==> config.mk <==
export PLATFORM = asap7
export DESIGN_NAME = gpio_irq_ctrl
export DESIGN_NICKNAME = d
export VERILOG_FILES = /design/src/rtl/gpio_pkg.sv /design/src/rtl/gpio_debounce.sv /design/src/rtl/gpio_irq_ctrl.sv
export SDC_FILE = /design/constraint.sdc
export NUM_CORES = 1
export LEC_CHECK = 0
export ABC_AREA = 1
export BUFFER_PORTS_ARGS = -buffer_cell BUFx2_ASAP7_75t_R
export CAP_MARGIN = 40
export CORE_UTILIZATION = 45
export CORNER = TC
export CTS_BUF_LIST = BUFx8_ASAP7_75t_R BUFx16f_ASAP7_75t_R
export CTS_CLUSTER_DIAMETER = 10
export DETAILED_ROUTE_END_ITERATION = 7
export GPL_TIMING_DRIVEN = 1
export MAX_ROUTING_LAYER = M5
export PLACE_DENSITY_LB_ADDON = 0.05
export RECOVER_POWER = 50
export SLEW_MARGIN = 20
export SYNTH_ARGS = -nofsm -noshare
export SYNTH_HDL_FRONTEND = slang
export SYNTH_SLANG_ARGS = --single-unit
export TNS_END_PERCENT = 5
==> constraint.sdc <==
# times in ps, capacitances in fF
create_clock -name clk -period 330 [get_ports clk]
set_clock_uncertainty 20 [all_clocks]
set_input_delay 66 -clock clk [delete_from_list [all_inputs] [get_ports clk]]
set_output_delay 66 -clock clk [all_outputs]
set_load 2 [all_outputs]
==> src/rtl/gpio_pkg.sv <==
// rtl/gpio_pkg.sv - shared register map and debounce state for the GPIO input block
// Purpose: register byte offsets of the input-side register window and the
//          per-bit synchroniser/debounce state record.
// Ports:   none (package)
package gpio_pkg;

  localparam logic [7:0] OFF_LEVEL    = 8'h00;
  localparam logic [7:0] OFF_IRQ_EN   = 8'h04;
  localparam logic [7:0] OFF_RISE_EN  = 8'h08;
  localparam logic [7:0] OFF_FALL_EN  = 8'h0C;
  localparam logic [7:0] OFF_PENDING  = 8'h10;
  localparam logic [7:0] OFF_DB_LIMIT = 8'h14;

  // Per-bit pipeline: two synchroniser stages plus the debounced level.
  typedef struct packed {
    logic s1;
    logic s2;
    logic stable;
  } db_state_t;

  localparam db_state_t DB_STATE_RST = '0;

endpackage

==> src/rtl/gpio_debounce.sv <==
// rtl/gpio_debounce.sv - one-bit synchroniser, debouncer and edge detector
// Purpose: synchronises one asynchronous pad bit, accepts a new level only after
//          it disagrees with the current stable level for limit_i+1 edges, and
//          reports the rise/fall that the next clock edge will commit.
// Ports:
//   clk, rst_n  clock, asynchronous active-low reset
//   pad_i       asynchronous pad level
//   limit_i     debounce limit (0 = bypass)
//   clr_i       restart any in-progress qualification
//   stable_o    debounced level
//   rise_o      stable goes 0->1 on the coming edge
//   fall_o      stable goes 1->0 on the coming edge
module gpio_debounce
  import gpio_pkg::*;
#(
  parameter int CNT_W = 16
) (
  input  logic             clk,
  input  logic             rst_n,
  input  logic             pad_i,
  input  logic [CNT_W-1:0] limit_i,
  input  logic             clr_i,
  output logic             stable_o,
  output logic             rise_o,
  output logic             fall_o
);

  db_state_t        st_q, st_d;
  logic [CNT_W-1:0] cnt_q, cnt_d;

  always_comb begin
    st_d    = st_q;
    cnt_d   = cnt_q;
    st_d.s1 = pad_i;
    st_d.s2 = st_q.s1;
    if (clr_i) begin
      // A limit rewrite restarts qualification; no level is accepted this edge.
      cnt_d = '0;
    end else if (st_q.s2 == st_q.stable) begin
      cnt_d = '0;
    end else if (cnt_q >= limit_i) begin
      // >= also stops a counter that ran past a lowered limit, so it never wraps.
      st_d.stable = st_q.s2;
      cnt_d       = '0;
    end else begin
      cnt_d = cnt_q + CNT_W'(1);
    end
  end

  always_ff @(posedge clk or negedge rst_n) begin
    if (!rst_n) begin
      st_q  <= DB_STATE_RST;
      cnt_q <= '0;
    end else begin
      st_q  <= st_d;
      cnt_q <= cnt_d;
    end
  end

  assign stable_o = st_q.stable;
  assign rise_o   = st_d.stable & ~st_q.stable;
  assign fall_o   = ~st_d.stable & st_q.stable;

endmodule

==> src/rtl/gpio_irq_ctrl.sv <==
// rtl/gpio_irq_ctrl.sv - GPIO input debounce, edge capture and interrupt controller
// Purpose: per-bit synchronise/debounce/edge-detect of gpio_in, W1C pending
//          register, level interrupt, zero-wait-state Wishbone register window.
// Ports:
//   clk, rst_n                  clock, asynchronous active-low reset
//   cyc_i, stb_i, we_i          Wishbone control
//   addr_i, data_i              byte address ([7:0] decoded), write data
//   data_o, ack_o               read data, combinational acknowledge
//   gpio_in                     asynchronous pad levels
//   irq_o                       level interrupt, active high
module gpio_irq_ctrl
  import gpio_pkg::*;
#(
  parameter int WIDTH     = 20,
  parameter int CNT_W     = 16,
  parameter int LIMIT_RST = 0
) (
  input  logic             clk,
  input  logic             rst_n,
  input  logic             cyc_i,
  input  logic             stb_i,
  input  logic             we_i,
  input  logic [31:0]      addr_i,
  input  logic [31:0]      data_i,
  output logic [31:0]      data_o,
  output logic             ack_o,
  input  logic [WIDTH-1:0] gpio_in,
  output logic             irq_o
);

  localparam logic [CNT_W-1:0] LIMIT_RST_V = LIMIT_RST[CNT_W-1:0];

  logic [WIDTH-1:0] irq_en_q, irq_en_d;
  logic [WIDTH-1:0] rise_en_q, rise_en_d;
  logic [WIDTH-1:0] fall_en_q, fall_en_d;
  logic [WIDTH-1:0] pending_q, pending_d;
  logic [CNT_W-1:0] db_limit_q, db_limit_d;
  logic             irq_q, irq_d;

  logic [WIDTH-1:0] level, rise, fall, w1c_mask;
  logic             db_clr, wr_en, rd_en;
  logic [7:0]       off;
  logic [31:0]      rdata;
  logic             unused_bits;

  assign off         = addr_i[7:0];
  assign wr_en       = cyc_i & stb_i & we_i;
  assign rd_en       = cyc_i & stb_i & ~we_i;
  assign ack_o       = cyc_i & stb_i;
  assign unused_bits = ^{addr_i[31:8], data_i};

  gpio_debounce #(.CNT_W(CNT_W)) u_db [WIDTH-1:0] (
    .clk      (clk),
    .rst_n    (rst_n),
    .pad_i    (gpio_in),
    .limit_i  (db_limit_q),
    .clr_i    (db_clr),
    .stable_o (level),
    .rise_o   (rise),
    .fall_o   (fall)
  );

  always_comb begin
    irq_en_d   = irq_en_q;
    rise_en_d  = rise_en_q;
    fall_en_d  = fall_en_q;
    db_limit_d = db_limit_q;
    w1c_mask   = '0;
    db_clr     = 1'b0;
    if (wr_en) begin
      case (off)
        OFF_IRQ_EN:   irq_en_d  = data_i[WIDTH-1:0];
        OFF_RISE_EN:  rise_en_d = data_i[WIDTH-1:0];
        OFF_FALL_EN:  fall_en_d = data_i[WIDTH-1:0];
        OFF_PENDING:  w1c_mask  = data_i[WIDTH-1:0];
        OFF_DB_LIMIT: begin
          db_limit_d = data_i[CNT_W-1:0];
          db_clr     = 1'b1;
        end
        default: ;
      endcase
    end
    // Set terms are OR-ed after the clear so a same-edge event survives its W1C.
    pending_d = (pending_q & ~w1c_mask) | (rise & rise_en_q) | (fall & fall_en_q);
    // Registered so irq_o is a single flop output and follows PENDING on the same edge.
    irq_d     = |(pending_d & irq_en_d);
  end

  always_ff @(posedge clk or negedge rst_n) begin
    if (!rst_n) begin
      irq_en_q   <= '0;
      rise_en_q  <= '0;
      fall_en_q  <= '0;
      pending_q  <= '0;
      db_limit_q <= LIMIT_RST_V;
      irq_q      <= 1'b0;
    end else begin
      irq_en_q   <= irq_en_d;
      rise_en_q  <= rise_en_d;
      fall_en_q  <= fall_en_d;
      pending_q  <= pending_d;
      db_limit_q <= db_limit_d;
      irq_q      <= irq_d;
    end
  end

  always_comb begin
    rdata = '0;
    if (rd_en) begin
      case (off)
        OFF_LEVEL:    rdata[WIDTH-1:0] = level;
        OFF_IRQ_EN:   rdata[WIDTH-1:0] = irq_en_q;
        OFF_RISE_EN:  rdata[WIDTH-1:0] = rise_en_q;
        OFF_FALL_EN:  rdata[WIDTH-1:0] = fall_en_q;
        OFF_PENDING:  rdata[WIDTH-1:0] = pending_q;
        OFF_DB_LIMIT: rdata[CNT_W-1:0] = db_limit_q;
        default: ;
      endcase
    end
  end

  assign data_o = rdata;
  assign irq_o  = irq_q;

endmodule

After elaboration in Yosys (flattened, before gate mapping)

Cells that the tools add are included.

Output and inout port bits: 34
RAM bits: 0
Logic and storage cells: 376
Bits of input ports: 89
Bits in registers: 477
ROM bits: 0
Memories: 0
Latch bits: 0

Magnitude comparators: 20
Bitwise gates (word level): 91
Multiplexer cells: 129
Add/sub/neg operators: 20
Shift-type cells: 0
Reduce and logical (&&, ||, !) cells: 5
Eq/ne operators: 25
Multiply operators: 0
Div/mod/pow operators: 0

Operators by type and width:

| cell                                                                   | number |
|---|---|
| 16-bit two-way mux                                                     | 60 |
| 16-bit by 1-bit adder with 16-bit output (second input constant)       | 20 |
| 16-bit greater-or-equal comparator                                     | 20 |
| 20-bit two-way mux                                                     | 5 |
| 16-bit case mux with 6 select lines                                    | 1 |
| 20-bit bitwise AND                                                     | 4 |
| 1-bit two-way mux                                                      | 62 |
| 1-bit bitwise AND                                                      | 43 |
| 1-bit inverter                                                         | 41 |
| 20-bit OR                                                              | 2 |
| 1-bit equality test                                                    | 20 |
| 20-bit inverter                                                        | 1 |
| 4-bit case mux with 5 select lines                                     | 1 |
| 20-bit OR reduction                                                    | 1 |
| 8-bit by 4-bit equality test with 1-bit output (second input constant) | 2 |
| 8-bit by 5-bit equality test with 1-bit output (second input constant) | 2 |
| 8-bit by 3-bit equality test with 1-bit output (second input constant) | 1 |
| 8-bit zero test                                                        | 1 |
| 2-bit AND reduction                                                    | 3 |

Longest topological paths before layout

Gate-level depths: netlist (run 1).

Depth in word-level cells: 10
Mapped depth: 15

Modules after synthesis

A second synthesis (run 1) with hierarchy kept.

Cell total of the unflattened synthesis: 4401
Area, all modules: 585.518 um^2

By module, submodules not included:

| module                      | times used | sequential area each (um^2) | cells an instance | area each (um^2) |
|---|---|---|---|---|
| gpio_debounce (u_db[0] ...) | 19         | 7.203                       | 186               | 24.830 |
| gpio_irq_ctrl               | 1          | 36.771                      | 678               | 88.340 |
| gpio_debounce (u_db[9])     | 1          | 7.203                       | 189               | 25.413 |

Worst setup path after synthesis (run 1)

No wires, ideal clock.

Path type: register to register
Start: register u_db[10].cnt_q[1]
End: register u_db[10].cnt_q[14]
Cell stages (with the launch flop): 15
Period minus slack after synthesis: 365.3 ps
Slack: -35.3 ps
Arrival: 324.8 ps
Cell sequence: DFFASRHQNx1 > NOR2x2 > AND2x4 > NAND2x2 > NOR2x2 > NAND2x2 > NOR2x2 > NAND2x2 > NOR2x1 > AND3x2 > NAND2x2 > NOR3x2 > NAND2x2 > INVx2 > NOR2x2

Word-level cells in the longest chain between the ends: 4
Elaborated cells on any way between the ends: 5

RTL lines:

| item                                                                                           | line                                     | RTL |
|---|---|---|
| start: declaration                                                                             | gpio_debounce.sv:29                      | `logic [CNT_W-1:0] cnt_q, cnt_d;` |
| start signal: assignment                                                                       | gpio_debounce.sv:56                      | `cnt_q <= cnt_d;` |
| 16-bit by 1-bit adder with 16-bit output or 16-bit greater-or-equal comparator (tied branches) | gpio_debounce.sv:46, gpio_debounce.sv:41 |  |
| 16-bit two-way mux *                                                                           | gpio_debounce.sv:41                      | `end else if (cnt_q >= limit_i) begin` |
| 16-bit two-way mux *                                                                           | gpio_debounce.sv:39                      | `end else if (st_q.s2 == st_q.stable) begin` |
| 16-bit two-way mux *                                                                           | gpio_debounce.sv:36                      | `if (clr_i) begin` |
| net u_db[10].cnt_d[14]                                                                         | gpio_debounce.sv:29                      |  |

The timed path passes the listed nets; every way through them passes the cells marked *.
A chain may end at the register's enable or synchronous reset.

Worst setup path in the final report (run 1)

Start: register db_limit_q[14]
End: register u_db[3].cnt_q[4]

Word-level cells in the longest chain between the ends: 4

RTL lines:

| item                               | line                 | RTL |
|---|---|---|
| start: declaration                 | gpio_irq_ctrl.sv:37  | `logic [CNT_W-1:0] db_limit_q, db_limit_d;` |
| start signal: assignment           | gpio_irq_ctrl.sv:102 | `db_limit_q <= db_limit_d;` |
| 16-bit greater-or-equal comparator | gpio_debounce.sv:41  |  |
| 16-bit two-way mux                 | gpio_debounce.sv:41  |  |
| 16-bit two-way mux                 | gpio_debounce.sv:39  |  |
| 16-bit two-way mux                 | gpio_debounce.sv:36  |  |
| net u_db[3].cnt_d[4]               | gpio_debounce.sv:29  |  |
| end signal: assignment             | gpio_debounce.sv:56  |  |
| end: declaration                   | gpio_debounce.sv:29  |  |

The timed path passes the listed nets, and every way through them passes these cells.

==> results.txt, run 1 <==
After detailed routing, the number of remaining DRC violations is 0. The CTS tree is done. The number of top-level pins came out at 123. In this run the core area contains 122 standard-cell rows. The die boundary height is about 35 µm. The area growth from synthesis to layout is 26.3%. After the first detailed-routing iteration, the DRC count stood at ~500.

For this design the ratio of total power to cell area is 5310 mW/mm². The initial core utilization came out at 45.6%. Along the worst path, the maximum fanout reaches 7.

The standby leakage power is between 600 and 700 nW. The synthesized netlist contains 50 unique library cells. The data arrival time at the worst-slack endpoint came out at 477 ps.

The number of hold violations in the final report came out at 0. The total area inside the core boundary comes to 0.00109 mm². The global routing M3 resource utilization came out at 24.9%. The critical path is of the reg2reg type.

The die covers 0.00124 mm². Traced cell by cell, the critical path runs through BUFx6f, BUFx4f, BUFx4f, XNOR2x2, NAND2x2, NOR3x1, AOI21x1, OAI21x1, BUFx3, NOR2x2, BUFx6f, AND3x1. After layout, the minimum clock period comes to 424 ps. The global-route wire length before repair is 18.1 mm.

The number of levels the H-tree was split into is 2. The worst hold slack came out at 10.5 ps. The endpoint class of the critical path is a flop. For the pin with the worst max-slew slack, the measured transition is ~290 ps.

The total routed wirelength is 12.1 mm. The worst hold path belongs to the class in2reg. The residual overflow from global routing came out at 0. The number of nets with antenna violations after detailed routing came out at 0. Across the run, the number of max-cap violations was 0. The number of buffers on the longest clock path came out at 3. The number of buffers and inverters on the critical path is 5. In the routed layout, each cell is associated on average with a via count of 6.68.

Synthesis produced 3726 cells. The worst endpoint required time is 383 ps. The total routing resource utilization after global routing is 15.3%. The worst slack at placement came out at -70.6 ps. In the final layout, the share of cells above drive strength 1 is 34.1%. The tree is rooted in a BUFx8_ASAP7_75t_R.

The register area share after synthesis is 36.3%. The average size of a mapped cell is 0.134 µm². VDD sags by at most 0.00361 V. Broken down by cell family, the worst path's largest delay share belongs to buffers and inverters. The first detailed-routing pass took 4 iterations. The cell area after technology mapping came out at 498 µm².

The peak-usage layer in the global routing report is M2. The wire length per cell after detailed routing came out at between 2 and 2.5 µm. The number of diodes came out at 0. The largest net degree at the start of global routing came out at 56. The number of synthesized register bits is 477. The via count of the first global-routing pass came out at between 30000 and 40000. The master of the slowest instance on the critical path is DFFASRHQNx1_ASAP7_75t_R.

The global placement routability congestion is 0.639. The flow ran to the end, but the final reports show violations. For this run, the number of Yosys warnings is 1.

STA classifies the critical path startpoint as a flop. The number of nets in the final layout is 5191. Setup repair after global routing could not meet its margin everywhere.

The sum of negative setup slack came out at -23382 ps. The overall die width is 35.3 µm. The worst slew margin relative to its limit is 10.4%.

The post-route clock period utilization is 129%. The HPWL after detailed placement is 9.13 mm. The global routing M2 resource utilization came out at 29.1%. The checks that failed: negative setup slack.

Counting the buffers created by CTS gives 38. Once routing completed, OpenROAD measured the worst setup slack at -94.1 ps. The number of pins with negative max-slew slack in the final report came out at 0. CTS saw about 480 sinks. The clock-pin slew on the worst setup and hold paths is between 15 and 20 ps.

The total of buffers placed on input and output ports came out at 74. The highest cell delay on the worst timing path came out at ~59 ps. The source-to-sink clock delay at the later pin of the worst-skew pair came out at 100 ps. The final setup violation count is between 300 and 400. Static timing analysis puts the maximum clock frequency at 2360 MHz. The number of vias in the routed layout came out at ~36000.

Global routing used 1.81% of the available M4 tracks.
[synth_stat cells (all sizes together)]
| cell type | n | area (µm²) |
|---|---|---|
| AO221 | 8 | 1.17 |
| AND3 | 270 | 24.0 |
| AO22 | 24 | 3.15 |
| OA21 | 71 | 7.25 |
| NOR3 | 54 | 10.6 |
| AND2 | 101 | 10.9 |
| OAI22 | 9 | 1.31 |
| OR4 | 5 | 0.510 |
| MAJ | 24 | 3.15 |
| DFFASRHQN | 477 | 181 |
| AOI21 | 184 | 21.5 |
| XNOR2 | 170 | 27.4 |
| TIEHI | 1 | 0.0437 |
| OR2 | 4 | 0.350 |
| AOI221 | 1 | 0.204 |
| TIELO | 1 | 0.0437 |
| NAND2 | 511 | 48.1 |
| INV | 588 | 26.4 |
| NOR2 | 497 | 47.3 |
| BUF | 154 | 17.1 |
| OA211 | 18 | 2.10 |
| AOI211 | 2 | 0.350 |
| OA22 | 1 | 0.146 |
| OR3 | 21 | 1.87 |
| AND4 | 8 | 0.816 |
| NAND3 | 40 | 8.12 |
| AO21 | 223 | 19.5 |
| OAI21 | 158 | 18.4 |
| XOR2 | 63 | 10.1 |
| AOI22 | 38 | 5.54 |
[logic make-up (layout without fill, tap and decap cells)]
| kind of cell | after synthesis | after routing | share of synthesized area [%] |
|---|---|---|---|
| XOR/XNOR | 233 | 233 | 7.53 |
| adder cells (fa/ha/maj) | 24 | 24 | 0.632 |
| AND/OR/NAND/NOR | 1511 | 1511 | 30.6 |
| buffers and inverters | 742 | 1660 | 8.74 |
| AO/OA/AOI/OAI | 737 | 737 | 16.2 |
| flip-flops | 477 | 477 | 36.3 |
| other | 2 | 489 | 0.0176 |
[layer usage]
layer  wire length, µm  part of all wire, %
M3                6130                   51
M6                   0                    0
M4                 913                  7.6
M5                 144                  1.2
M2                4900                   41
M7                   0                    0
[path summary, 6_finish.rpt]
path                                             from                         end  slack, ps  depth (start not counted)
max                        db_limit_q[14]$_DFFE_PN0P_  u_db[3].cnt_q[4]$_DFF_PN0_        -94                         12
min                                        data_i[17]     pending_q[17]$_DFF_PN0_         10                          5
max reg2reg                db_limit_q[14]$_DFFE_PN0P_  u_db[3].cnt_q[4]$_DFF_PN0_        -94                         12
min reg2reg                 u_db[5].st_d[1]$_DFF_PN0_   u_db[5].st_q[1]$_DFF_PN0_         22                          1
max in group asynchronous                       rst_n  u_db[5].cnt_q[0]$_DFF_PN0_        122                          4
min in group asynchronous                       rst_n   u_db[5].st_q[1]$_DFF_PN0_         41                          4
[worst min-delay path: stages]
cell and delay [ps]:
BUFx2_ASAP7_75t_R 13, BUFx2_ASAP7_75t_R 17, AO21x1_ASAP7_75t_R 22, BUFx3_ASAP7_75t_R 18
NAND2x1_ASAP7_75t_R 8
[sequential cells by signal, indices dropped and copies added, names as in the netlist]
register       cells
u_db.st_d         20
irq_en_q          20
u_db.stable_o     20
pending_q         20
fall_en_q         20
u_db.st_q         20
db_limit_q        16
irq_o              1
rise_en_q         20
u_db.cnt_q       320
[stage by stage]
step / instances / power, W / utilization, % / instance area, µm²
after floorplan: 4213 / 0.00152 / - / 521
after global placement: 5185 / 0.00173 / 54.1 / 592
after detailed placement: 5185 / 0.00173 / 54.1 / 592
after CTS: 5427 / 0.00335 / 57.3 / 627
after global routing: 5437 / 0.00345 / 57.5 / 629
final: 5437 / 0.00334 / 57.5 / 629
[area by class of cell]
class                      instances  area, µm²
fill                            6188        465
multi-input combinational       2505        276
sequential                       477        181
timing repair buffer            1003       99.5
inverter                         588       27.0
tie                              489       21.4
clock buffer                      42       12.3
tap                              306       8.92
clock inverter                    27       3.27
[where the power goes]
| part | total (W) | internal [W] | leakage [nW] | switching (W) |
|---|---|---|---|---|
| Combinational | 0.000660 | 0.000261 | 563 | 0.000398 |
| Sequential | 0.00110 | 0.00107 | 70.7 | 0.0000298 |
| Clock | 0.00158 | 0.000833 | 22.6 | 0.000749 |
| Total | 0.00334 | 0.00216 | 657 | 0.00118 |
[placed cells by master (no fill, tap or decap), types with 18 or more instances in the layout]
master / instances
AOI22x1_ASAP7_75t_R: 38
INVx2_ASAP7_75t_R: 22
NOR3x1_ASAP7_75t_R: 39
TIEHIx1_ASAP7_75t_R: 477
BUFx16f_ASAP7_75t_R: 34
OR3x1_ASAP7_75t_R: 18
XNOR2x2_ASAP7_75t_R: 162
BUFx6f_ASAP7_75t_R: 152
OAI21x1_ASAP7_75t_R: 158
AO21x1_ASAP7_75t_R: 222
AND3x1_ASAP7_75t_R: 254
NOR2x2_ASAP7_75t_R: 73
DFFASRHQNx1_ASAP7_75t_R: 477
AND2x4_ASAP7_75t_R: 34
NAND2x2_ASAP7_75t_R: 81
AND2x2_ASAP7_75t_R: 65
MAJx2_ASAP7_75t_R: 24
BUFx2_ASAP7_75t_R: 182
BUFx12f_ASAP7_75t_R: 28
AO22x1_ASAP7_75t_R: 23
OA21x2_ASAP7_75t_R: 71
NOR2x1_ASAP7_75t_R: 424
AOI21x1_ASAP7_75t_R: 184
NAND2x1_ASAP7_75t_R: 430
NAND3x1_ASAP7_75t_R: 27
BUFx3_ASAP7_75t_R: 624
INVx1_ASAP7_75t_R: 556
OA211x2_ASAP7_75t_R: 18
XOR2x2_ASAP7_75t_R: 60
[timing repair]
item | 4_1_cts | 5_1_grt
setup endpoints to repair | 377 | 381
endpoints found under the hold margin | 195 | 0
cloned | 0 | 2
hold buffers | 113 | 0
pin swaps | 35 | 58
setup buffers | 60 | 8
gates resized for setup | 124 | 59
(Power assumes the default switching activity.)
==> run 2: changes to the inputs <==
Settings changed: MAX_ROUTING_LAYER M5 to default.
==> results.txt, run 2 (synthesized netlist as in run 1, its figures left out) <==
The total CTS buffers came out at 39 (+2.6%). The core footprint came to 0.00109 mm² (unchanged). The critical hold path startpoint is data_i[18]. The global-route wire length before repair is 18.4 mm (+1.4%). The number of hold violations in the final report is 0 (unchanged). The total routing resource utilization after global routing came out at 12.0% (-3.3 points). The HPWL after detailed placement is 9.20 mm (+0.77%).

The number of levels the H-tree was split into is 2 (unchanged). The power share of the combinational group is 19.8% (about the same). The number of vias in the routed layout was 36523 (+0.49%). The data arrival time at the worst-slack endpoint came out at 338 ps (-139 ps). The critical path starts at db_limit_q[0]$_DFFE_PN0P_. The number of flip-flops in the largest register is 320 (unchanged). The most frequent standard cell in the layout excluding fill and tap cells is BUFx3_ASAP7_75t_R. The final worst-path setup slack came to -94.2 ps (-0.193 ps). The M4 wire length came out at 1.03 mm (+13%). Relative to the synthesized area, the layout overhead comes to 27.1%. The number of nets with antenna violations after detailed routing came out at 0 (unchanged). The filler cell count in the final layout is 6133 (-0.89%). The area of the die came to 0.00124 mm² (unchanged). The reported max-cap violation count came out at 0 (unchanged). Walking the worst path, the cells encountered are INVx4, BUFx12f, BUFx12f, AO22x2, AO221x1, OA211x2, BUFx6f. The number of pins with negative max-slew slack in the final report came to 0 (unchanged). The global routing M3 resource utilization came out at 25.4% (+0.54 points). The number of buffers on the longest clock path is 3 (unchanged). The minimum setup slack among reg-to-reg paths was -80 ps (+14 ps). The routing usage on M4 came out at 1.95% (+0.14 points). The clock-pin slew on the worst setup and hold paths came out at 17 ps (about the same). In this run the worst hold path is classified as in2reg. The sequential share of power is 32.7% (about the same). TritonCTS built the clock tree.

The worst hold path depth came out at 5 (unchanged). The count of non-filler cells in the finished layout is 5428 (-0.17%). Setup repair after global routing could not meet its margin everywhere. The residual overflow from global routing is 0 (unchanged). The post-layout minimum cycle time is 424 ps (+0.193 ps). The initial core utilization is 45.6% (unchanged). The capturing instance or port of the critical path is data_o[0].

The number of optimization iterations in the first detailed-route pass came out at 4 (unchanged). The ratio of total power to cell area is 5300 mW/mm² (-0.18%). The utilization after layout is 57.9% (+0.37 points).

The global routing stage identified its most utilized layer as M2. The largest net degree at the start of global routing is 42 (-25%). The flow ran to the end, but the final reports show violations. The number of nets in the final layout is 5184 (-0.13%). The post-route clock period utilization came out at 129% (about the same). The cell depth of the worst flop-to-flop path is 15 (+3). STA classifies the critical path startpoint as a flop. The slowest stage of the critical path is the DFFASRHQNx1_ASAP7_75t_R cell.

The length of routed M3 wiring came to 6.24 mm (+1.8%). The post-layout total power came to 0.00335 W (+0.46%). The total of buffers placed on input and output ports is 74 (unchanged). The initial detailed-routing violation count is 547 (+9.0%). The final reports fail on negative setup slack. The overall die width is 35.3 µm (unchanged). The number of DRC violations after detailed routing came out at 0 (unchanged). The number of top-level pins was 123 (unchanged). The worst slew margin relative to its limit came out at 30.6% (+20 points). The worst flop-to-flop path startpoint is db_limit_q[0]$_DFFE_PN0P_.

The worst register-to-register path ends at irq_o$_DFF_PN0_. The worst endpoint required time is 244 ps (-139 ps). The top cell types in the final layout, fill and taps aside, are BUFx3_ASAP7_75t_R, INVx1_ASAP7_75t_R, DFFASRHQNx1_ASAP7_75t_R, TIEHIx1_ASAP7_75t_R. The switching power total was 0.00121 W (+2.6%). The number of diodes was 0 (unchanged). The global placement routability congestion is 0.575 (-10%).

The source-to-sink clock delay at the later pin of the worst-skew pair is 101 ps (+2 ps). The portion of total power attributed to the clock network is 47.5% (about the same). The via count of the first global-routing pass came out at 32401 (+0.21%). The critical-path maximum fanout is 2 (-5). The fraction of layout instances using a drive strength above 1 came to 34.4% (+0.31 points). The wire length on M2 came to 4.90 mm (unchanged). The standby leakage power came to 665 nW (+1.2%). The via density per instance is 6.73 (+0.66%). The worst hold slack is 9.24 ps (-1.21 ps). The buffer cell driving the clock tree root is BUFx8_ASAP7_75t_R. The number of placement rows came to 122 (unchanged). The total routed wirelength came out at 12.4 mm (+2.2%).

The worst setup path is captured at a primary output. The number of sinks driven by the clock tree is 477 (unchanged). The actual slew at the worst max-slew pin is 222 ps (-64.8 ps). The top register by number of flip-flops is u_db.cnt_q. The worst supply voltage drop on vdd came to 0.00414 V (+15%).

The count of placed standard cells including taps is 5167 (-0.35%). Among the stages of the critical path, the cell type that occurs most often is BUFx12f_ASAP7_75t_R. The wire length per cell after detailed routing was 2.28 µm (+2.4%). The kind of critical path is reg2out. The switching share of total power is 36.0% (+0.76 points).

The die boundary height came to 35.3 µm (unchanged). The top achievable clock speed came out at 2360 MHz (about the same). The cell-internal power is 0.00215 W (-0.73%).

The global routing M2 resource utilization came out at 29.6% (+0.50 points). The final setup violation count came out at 378 (-0.79%). The highest cell delay on the worst timing path is 75 ps (+16 ps).
[run 2: changes by cell type in the layout (fill, tap and decap cells not counted), moves of 4 or more]
cell                 previous run  this run
BUFx3_ASAP7_75t_R             624       608
NAND2x1_ASAP7_75t_R           430       419
INVx1_ASAP7_75t_R             556       552
INVx6_ASAP7_75t_R               7         1
NOR2x2_ASAP7_75t_R             73        78
NAND2x2_ASAP7_75t_R            81        92
BUFx4f_ASAP7_75t_R             15         8
BUFx12f_ASAP7_75t_R            28        42
NOR2x1_ASAP7_75t_R            424       419
[run 2: metrics by stage]
step                      TNS (ps)  cell area (µm²)  setup WS [ps]
after global routing        -23996              633           -111
after floorplan              -2329              521          -33.4
after CTS                   -19114              630           -104
after global placement      -15885              590          -70.5
final                       -20197              633          -94.2
after detailed placement    -16452              590          -70.4
[run 2: critical path: cells and delay by family, from the launching register on]
family / cells / cell delay (ps)
AO/OA/AOI/OAI: 3 / 92
buffers and inverters: 4 / 69
flip-flops: 1 / 75
[run 2: how the worst min path moves through the flow]
stage,to,slack (ps)
2_1_floorplan,db_limit_q[0]$_DFFE_PN0P_,25
3_3_place_gp,u_db[8].st_q[1]$_DFF_PN0_,27
3_5_place_dp,u_db[4].st_q[1]$_DFF_PN0_,27
4_1_cts,pending_q[17]$_DFF_PN0_,0.7
5_1_grt,pending_q[19]$_DFF_PN0_,3
6_report,pending_q[18]$_DFF_PN0_,9
[run 2: power groups by stage]
| stage | clock network (W) | registers, W | logic, W |
|---|---|---|---|
| after floorplan | 0 | 0.00112 | 0.000396 |
| after global placement | 0 | 0.00112 | 0.000604 |
| after detailed placement | 0 | 0.00112 | 0.000606 |
| after CTS | 0.00161 | 0.00110 | 0.000654 |
| after global routing | 0.00167 | 0.00110 | 0.000694 |
| final | 0.00159 | 0.00110 | 0.000663 |
[run 2: what timing repair did]
action,in CTS,in global routing
hold buffers,113,0
gates cloned,1,1
pin swaps,133,62
endpoints found under the hold margin,181,0
setup buffers,60,19
gates resized for setup,203,40
endpoints found under the setup margin,373,381
[run 2: area by class of cell]
type | instances | area [µm²] | share of cell area, %
clock buffer | 39 | 11.8 | 1.86
tap | 306 | 8.92 | 1.41
inverter | 588 | 27.1 | 4.29
tie | 489 | 21.4 | 3.38
sequential | 477 | 181 | 28.6
multi-input combinational | 2505 | 277 | 43.7
timing repair buffer | 995 | 101 | 16.0
clock inverter | 29 | 4.94 | 0.781
[run 2: metal layers]
layer,vias to the layer above,part of all wire [%]
M3,1603,51
M5,0,1.5
M2,20851,40
M7,-,0
M4,122,8.3
M6,0,0
M1,13947,-
==> run 3: changes to the inputs <==
Settings changed: MAX_ROUTING_LAYER from default to M5, SETUP_SLACK_MARGIN from default to 50.0.
==> results.txt, run 3 (synthesized netlist as in run 1, its figures left out) <==
The total routing resource utilization after global routing is 15.0% (+3.0 points). The number of flip-flops in the largest register came out at 320 (unchanged). The number of placement rows is 122 (unchanged). The category of the worst setup path launch point is a flop. The top register by number of flip-flops is u_db.cnt_q.

The area of the die is 0.00124 mm² (unchanged). The buffering stage count on the worst path with inverters included came to 3 (-1). The largest net degree at the start of global routing came out at 49 (+17%). The global placement routability congestion came out at 0.641 (+11%). The number of nets with antenna violations after detailed routing came to 0 (unchanged). The fraction of layout instances using a drive strength above 1 came out at 33.7% (-0.69 points). The ratio of total power to cell area came out at 5190 mW/mm² (-2.0%). The library cells used most frequently in the layout, excluding fill and tap cells, are BUFx3_ASAP7_75t_R, INVx1_ASAP7_75t_R, DFFASRHQNx1_ASAP7_75t_R, TIEHIx1_ASAP7_75t_R, NAND2x1_ASAP7_75t_R. The initial detailed-routing violation count was 554 (+1.3%). Clock tree synthesis selected as its root buffer the cell BUFx8_ASAP7_75t_R. The flow ran to the end, but the final reports show violations.

The wire length on M2 came to 4.88 mm (-0.35%). The critical-path maximum fanout came to 7 (+5). The cell seen most often among critical-path stages is NOR2x1_ASAP7_75t_R. The number of pins with negative max-slew slack in the final report came out at 0 (unchanged).

The wire length per cell after detailed routing came out at 2.19 µm (-3.8%). The number of levels the H-tree was split into came to 2 (unchanged). The source-to-sink clock delay at the later pin of the worst-skew pair came to 99 ps (-2 ps).

The via count of the first global-routing pass is 32196 (-0.63%). The core footprint came out at 0.00109 mm² (unchanged). The clock-pin slew on the worst setup and hold paths is 18 ps (about the same). The residual overflow from global routing is 0 (unchanged). The total routed wirelength came out at 11.8 mm (-4.1%). TritonCTS built the clock tree. The total of buffers placed on input and output ports is 74 (unchanged).

The initial core utilization is 45.6% (unchanged). The most frequent standard cell in the layout excluding fill and tap cells is BUFx3_ASAP7_75t_R. The post-layout total power is 0.00325 W (-3.1%). The total CTS buffers came out at 36 (-7.7%). The standby leakage power was 648 nW (-2.5%). The number of hold violations in the final report is 0 (unchanged).

The worst endpoint required time is 384 ps (+140 ps). The highest cell delay on the worst timing path came to 60 ps (-15 ps). The number of vias in the routed layout came out at 35714 (-2.2%). The number of diodes was 0 (unchanged). STA classifies the critical path endpoint as a flop. From synthesis to final layout, the design area changed by 25.6%. The utilization after layout is 57.2% (-0.65 points). The number of DRC violations after detailed routing came out at 0 (unchanged). The global-route wire length before repair is 17.8 mm (-2.9%). The number of nets in the final layout came to 5165 (-0.37%). The master of the slowest instance on the critical path is DFFASRHQNx1_ASAP7_75t_R.

The worst slew margin relative to its limit came out at 32.3% (+1.7 points). The post-route clock period utilization is 127% (-1.2 points). Setup repair after global routing could not meet its margin everywhere. The final setup violation count is 379 (+0.26%).

The critical path goes through BUFx6f, BUFx3, BUFx6f, XOR2x2, NOR2x1, AOI21x1, NOR2x1, NOR2x1, AOI21x1, NAND2x1, AOI21x1, NOR2x1, NAND2x1, NOR2x1, NAND3x1. The HPWL after detailed placement was 9.00 mm (-2.2%). The kind of critical path is reg2reg. The top achievable clock speed came out at 2380 MHz (+0.97%).

The M4 wire length came out at 837 µm (-19%). The count of non-filler cells in the finished layout came out at 5408 (-0.37%). The number of optimization iterations in the first detailed-route pass came to 4 (unchanged).

The number of sinks driven by the clock tree was 477 (unchanged). The die boundary height is 35.3 µm (unchanged). The length of routed M3 wiring is 5.99 mm (-4.1%). The count of placed standard cells including taps is 5159 (-0.15%). The worst supply voltage drop on vdd is 0.00427 V (+3.2%). The post-layout minimum cycle time was 420 ps (-4.06 ps). The cell depth of the worst flop-to-flop path was 15 (unchanged). The actual slew at the worst max-slew pin is 217 ps (-5.47 ps). The final reports fail on negative setup slack.

The largest delay contributor family on the critical path is simple AND/OR/NAND/NOR gates. The via density per instance is 6.60 (-1.9%). The worst hold path depth came to 4 (-1). The number of buffers on the longest clock path is 3 (unchanged). The data arrival time at the worst-slack endpoint is 474 ps (+136 ps). The overall die width was 35.3 µm (unchanged).

The number of top-level pins came out at 123 (unchanged). The number of stages on the worst setup path is 15 (+8). The final worst-path setup slack is -90.2 ps (+4.06 ps). In this run the worst hold path is classified as in2reg. The reported max-cap violation count came to 0 (unchanged).
run 3: cell types whose count changed in the layout (fill, tap and decap cells not counted), moves of 4 or more:
cell and change:
INVx5_ASAP7_75t_R -6, NAND2x2_ASAP7_75t_R -9, NOR2x2_ASAP7_75t_R -6, NOR2x1_ASAP7_75t_R +6, BUFx6f_ASAP7_75t_R -9, BUFx3_ASAP7_75t_R +9, NAND2x1_ASAP7_75t_R +9, INVx1_ASAP7_75t_R +4
BUFx12f_ASAP7_75t_R -14, BUFx8_ASAP7_75t_R +5
run 3: report_power, final:
part           switching [W]  total [W]  internal, W  leakage [nW]
Sequential         0.0000312    0.00110      0.00107          70.7
Clock               0.000708    0.00151     0.000797          21.0
Combinational       0.000391   0.000648     0.000257           557
run 3: path summary, 6_finish.rpt:
| path | startpoint | end | slack (ps) |
|---|---|---|---|
| setup / recovery | db_limit_q[10]$_DFFE_PN0P_ | irq_o$_DFF_PN0_ | -90 |
| hold / removal | data_i[6] | db_limit_q[6]$_DFFE_PN0P_ | 8 |
| setup reg to reg | db_limit_q[10]$_DFFE_PN0P_ | irq_o$_DFF_PN0_ | -90 |
| hold reg to reg | u_db[2].st_d[1]$_DFF_PN0_ | u_db[2].st_q[1]$_DFF_PN0_ | 22 |
| max in group asynchronous | rst_n | u_db[17].stable_o$_DFF_PN0_ | 120 |
| min in group asynchronous | rst_n | u_db[7].st_q[1]$_DFF_PN0_ | 61 |
run 3: per-layer routing:
layer / share of wire, % / GRT usage, %
M2: 41 / 28.5
M7: 0 / -
M4: 7.1 / 1.77
M3: 51 / 24.5
M6: 0 / -
M5: 1.2 / 1.27
run 3: through the flow:
step / setup TNS, ps / hold slack [ps] / instance area [µm²] / worst slack, ps
6_report: -21672 / 7.94 / 626 / -90.2
5_1_grt: -26031 / 0.428 / 626 / -106
4_1_cts: -20788 / 0.0140 / 624 / -98.2
3_5_place_dp: -16297 / 27.0 / 589 / -68.1
3_3_place_gp: -15551 / 26.7 / 589 / -68.2
2_1_floorplan: -2309 / 24.8 / 521 / -33.4
run 3: area by class of cell:
class / count / area (µm²)
Tie cell: 489 / 21.4
Inverter: 588 / 27.2
Clock inverter: 22 / 2.54
Timing Repair Buffer: 979 / 97.0
Multi-Input combinational cell: 2505 / 276
Sequential cell: 477 / 181
Tap cell: 306 / 8.92
Fill cell: 6049 / 468
Clock buffer: 42 / 12.0
run 3: worst register-to-register path, stage delays in order, from the launching register on:
cell                     delay [ps]
DFFASRHQNx1_ASAP7_75t_R          60
BUFx6f_ASAP7_75t_R               25
BUFx3_ASAP7_75t_R                30
BUFx6f_ASAP7_75t_R               34
XOR2x2_ASAP7_75t_R               31
NOR2x1_ASAP7_75t_R               18
AOI21x1_ASAP7_75t_R              14
NOR2x1_ASAP7_75t_R               15
NOR2x1_ASAP7_75t_R               18
AOI21x1_ASAP7_75t_R              27
NAND2x1_ASAP7_75t_R              21
AOI21x1_ASAP7_75t_R              20
NOR2x1_ASAP7_75t_R               17
NAND2x1_ASAP7_75t_R              16
NOR2x1_ASAP7_75t_R               18
NAND3x1_ASAP7_75t_R              15
run 3: what timing repair did:
action | 4_1_cts | 5_1_grt
hold buffers | 111 | 0
endpoints found under the hold margin | 168 | 0
cloned | 1 | 2
pin swaps | 75 | 50
setup buffers | 54 | 15
resized for setup | 168 | 23
endpoints found under the setup margin | 382 | 382
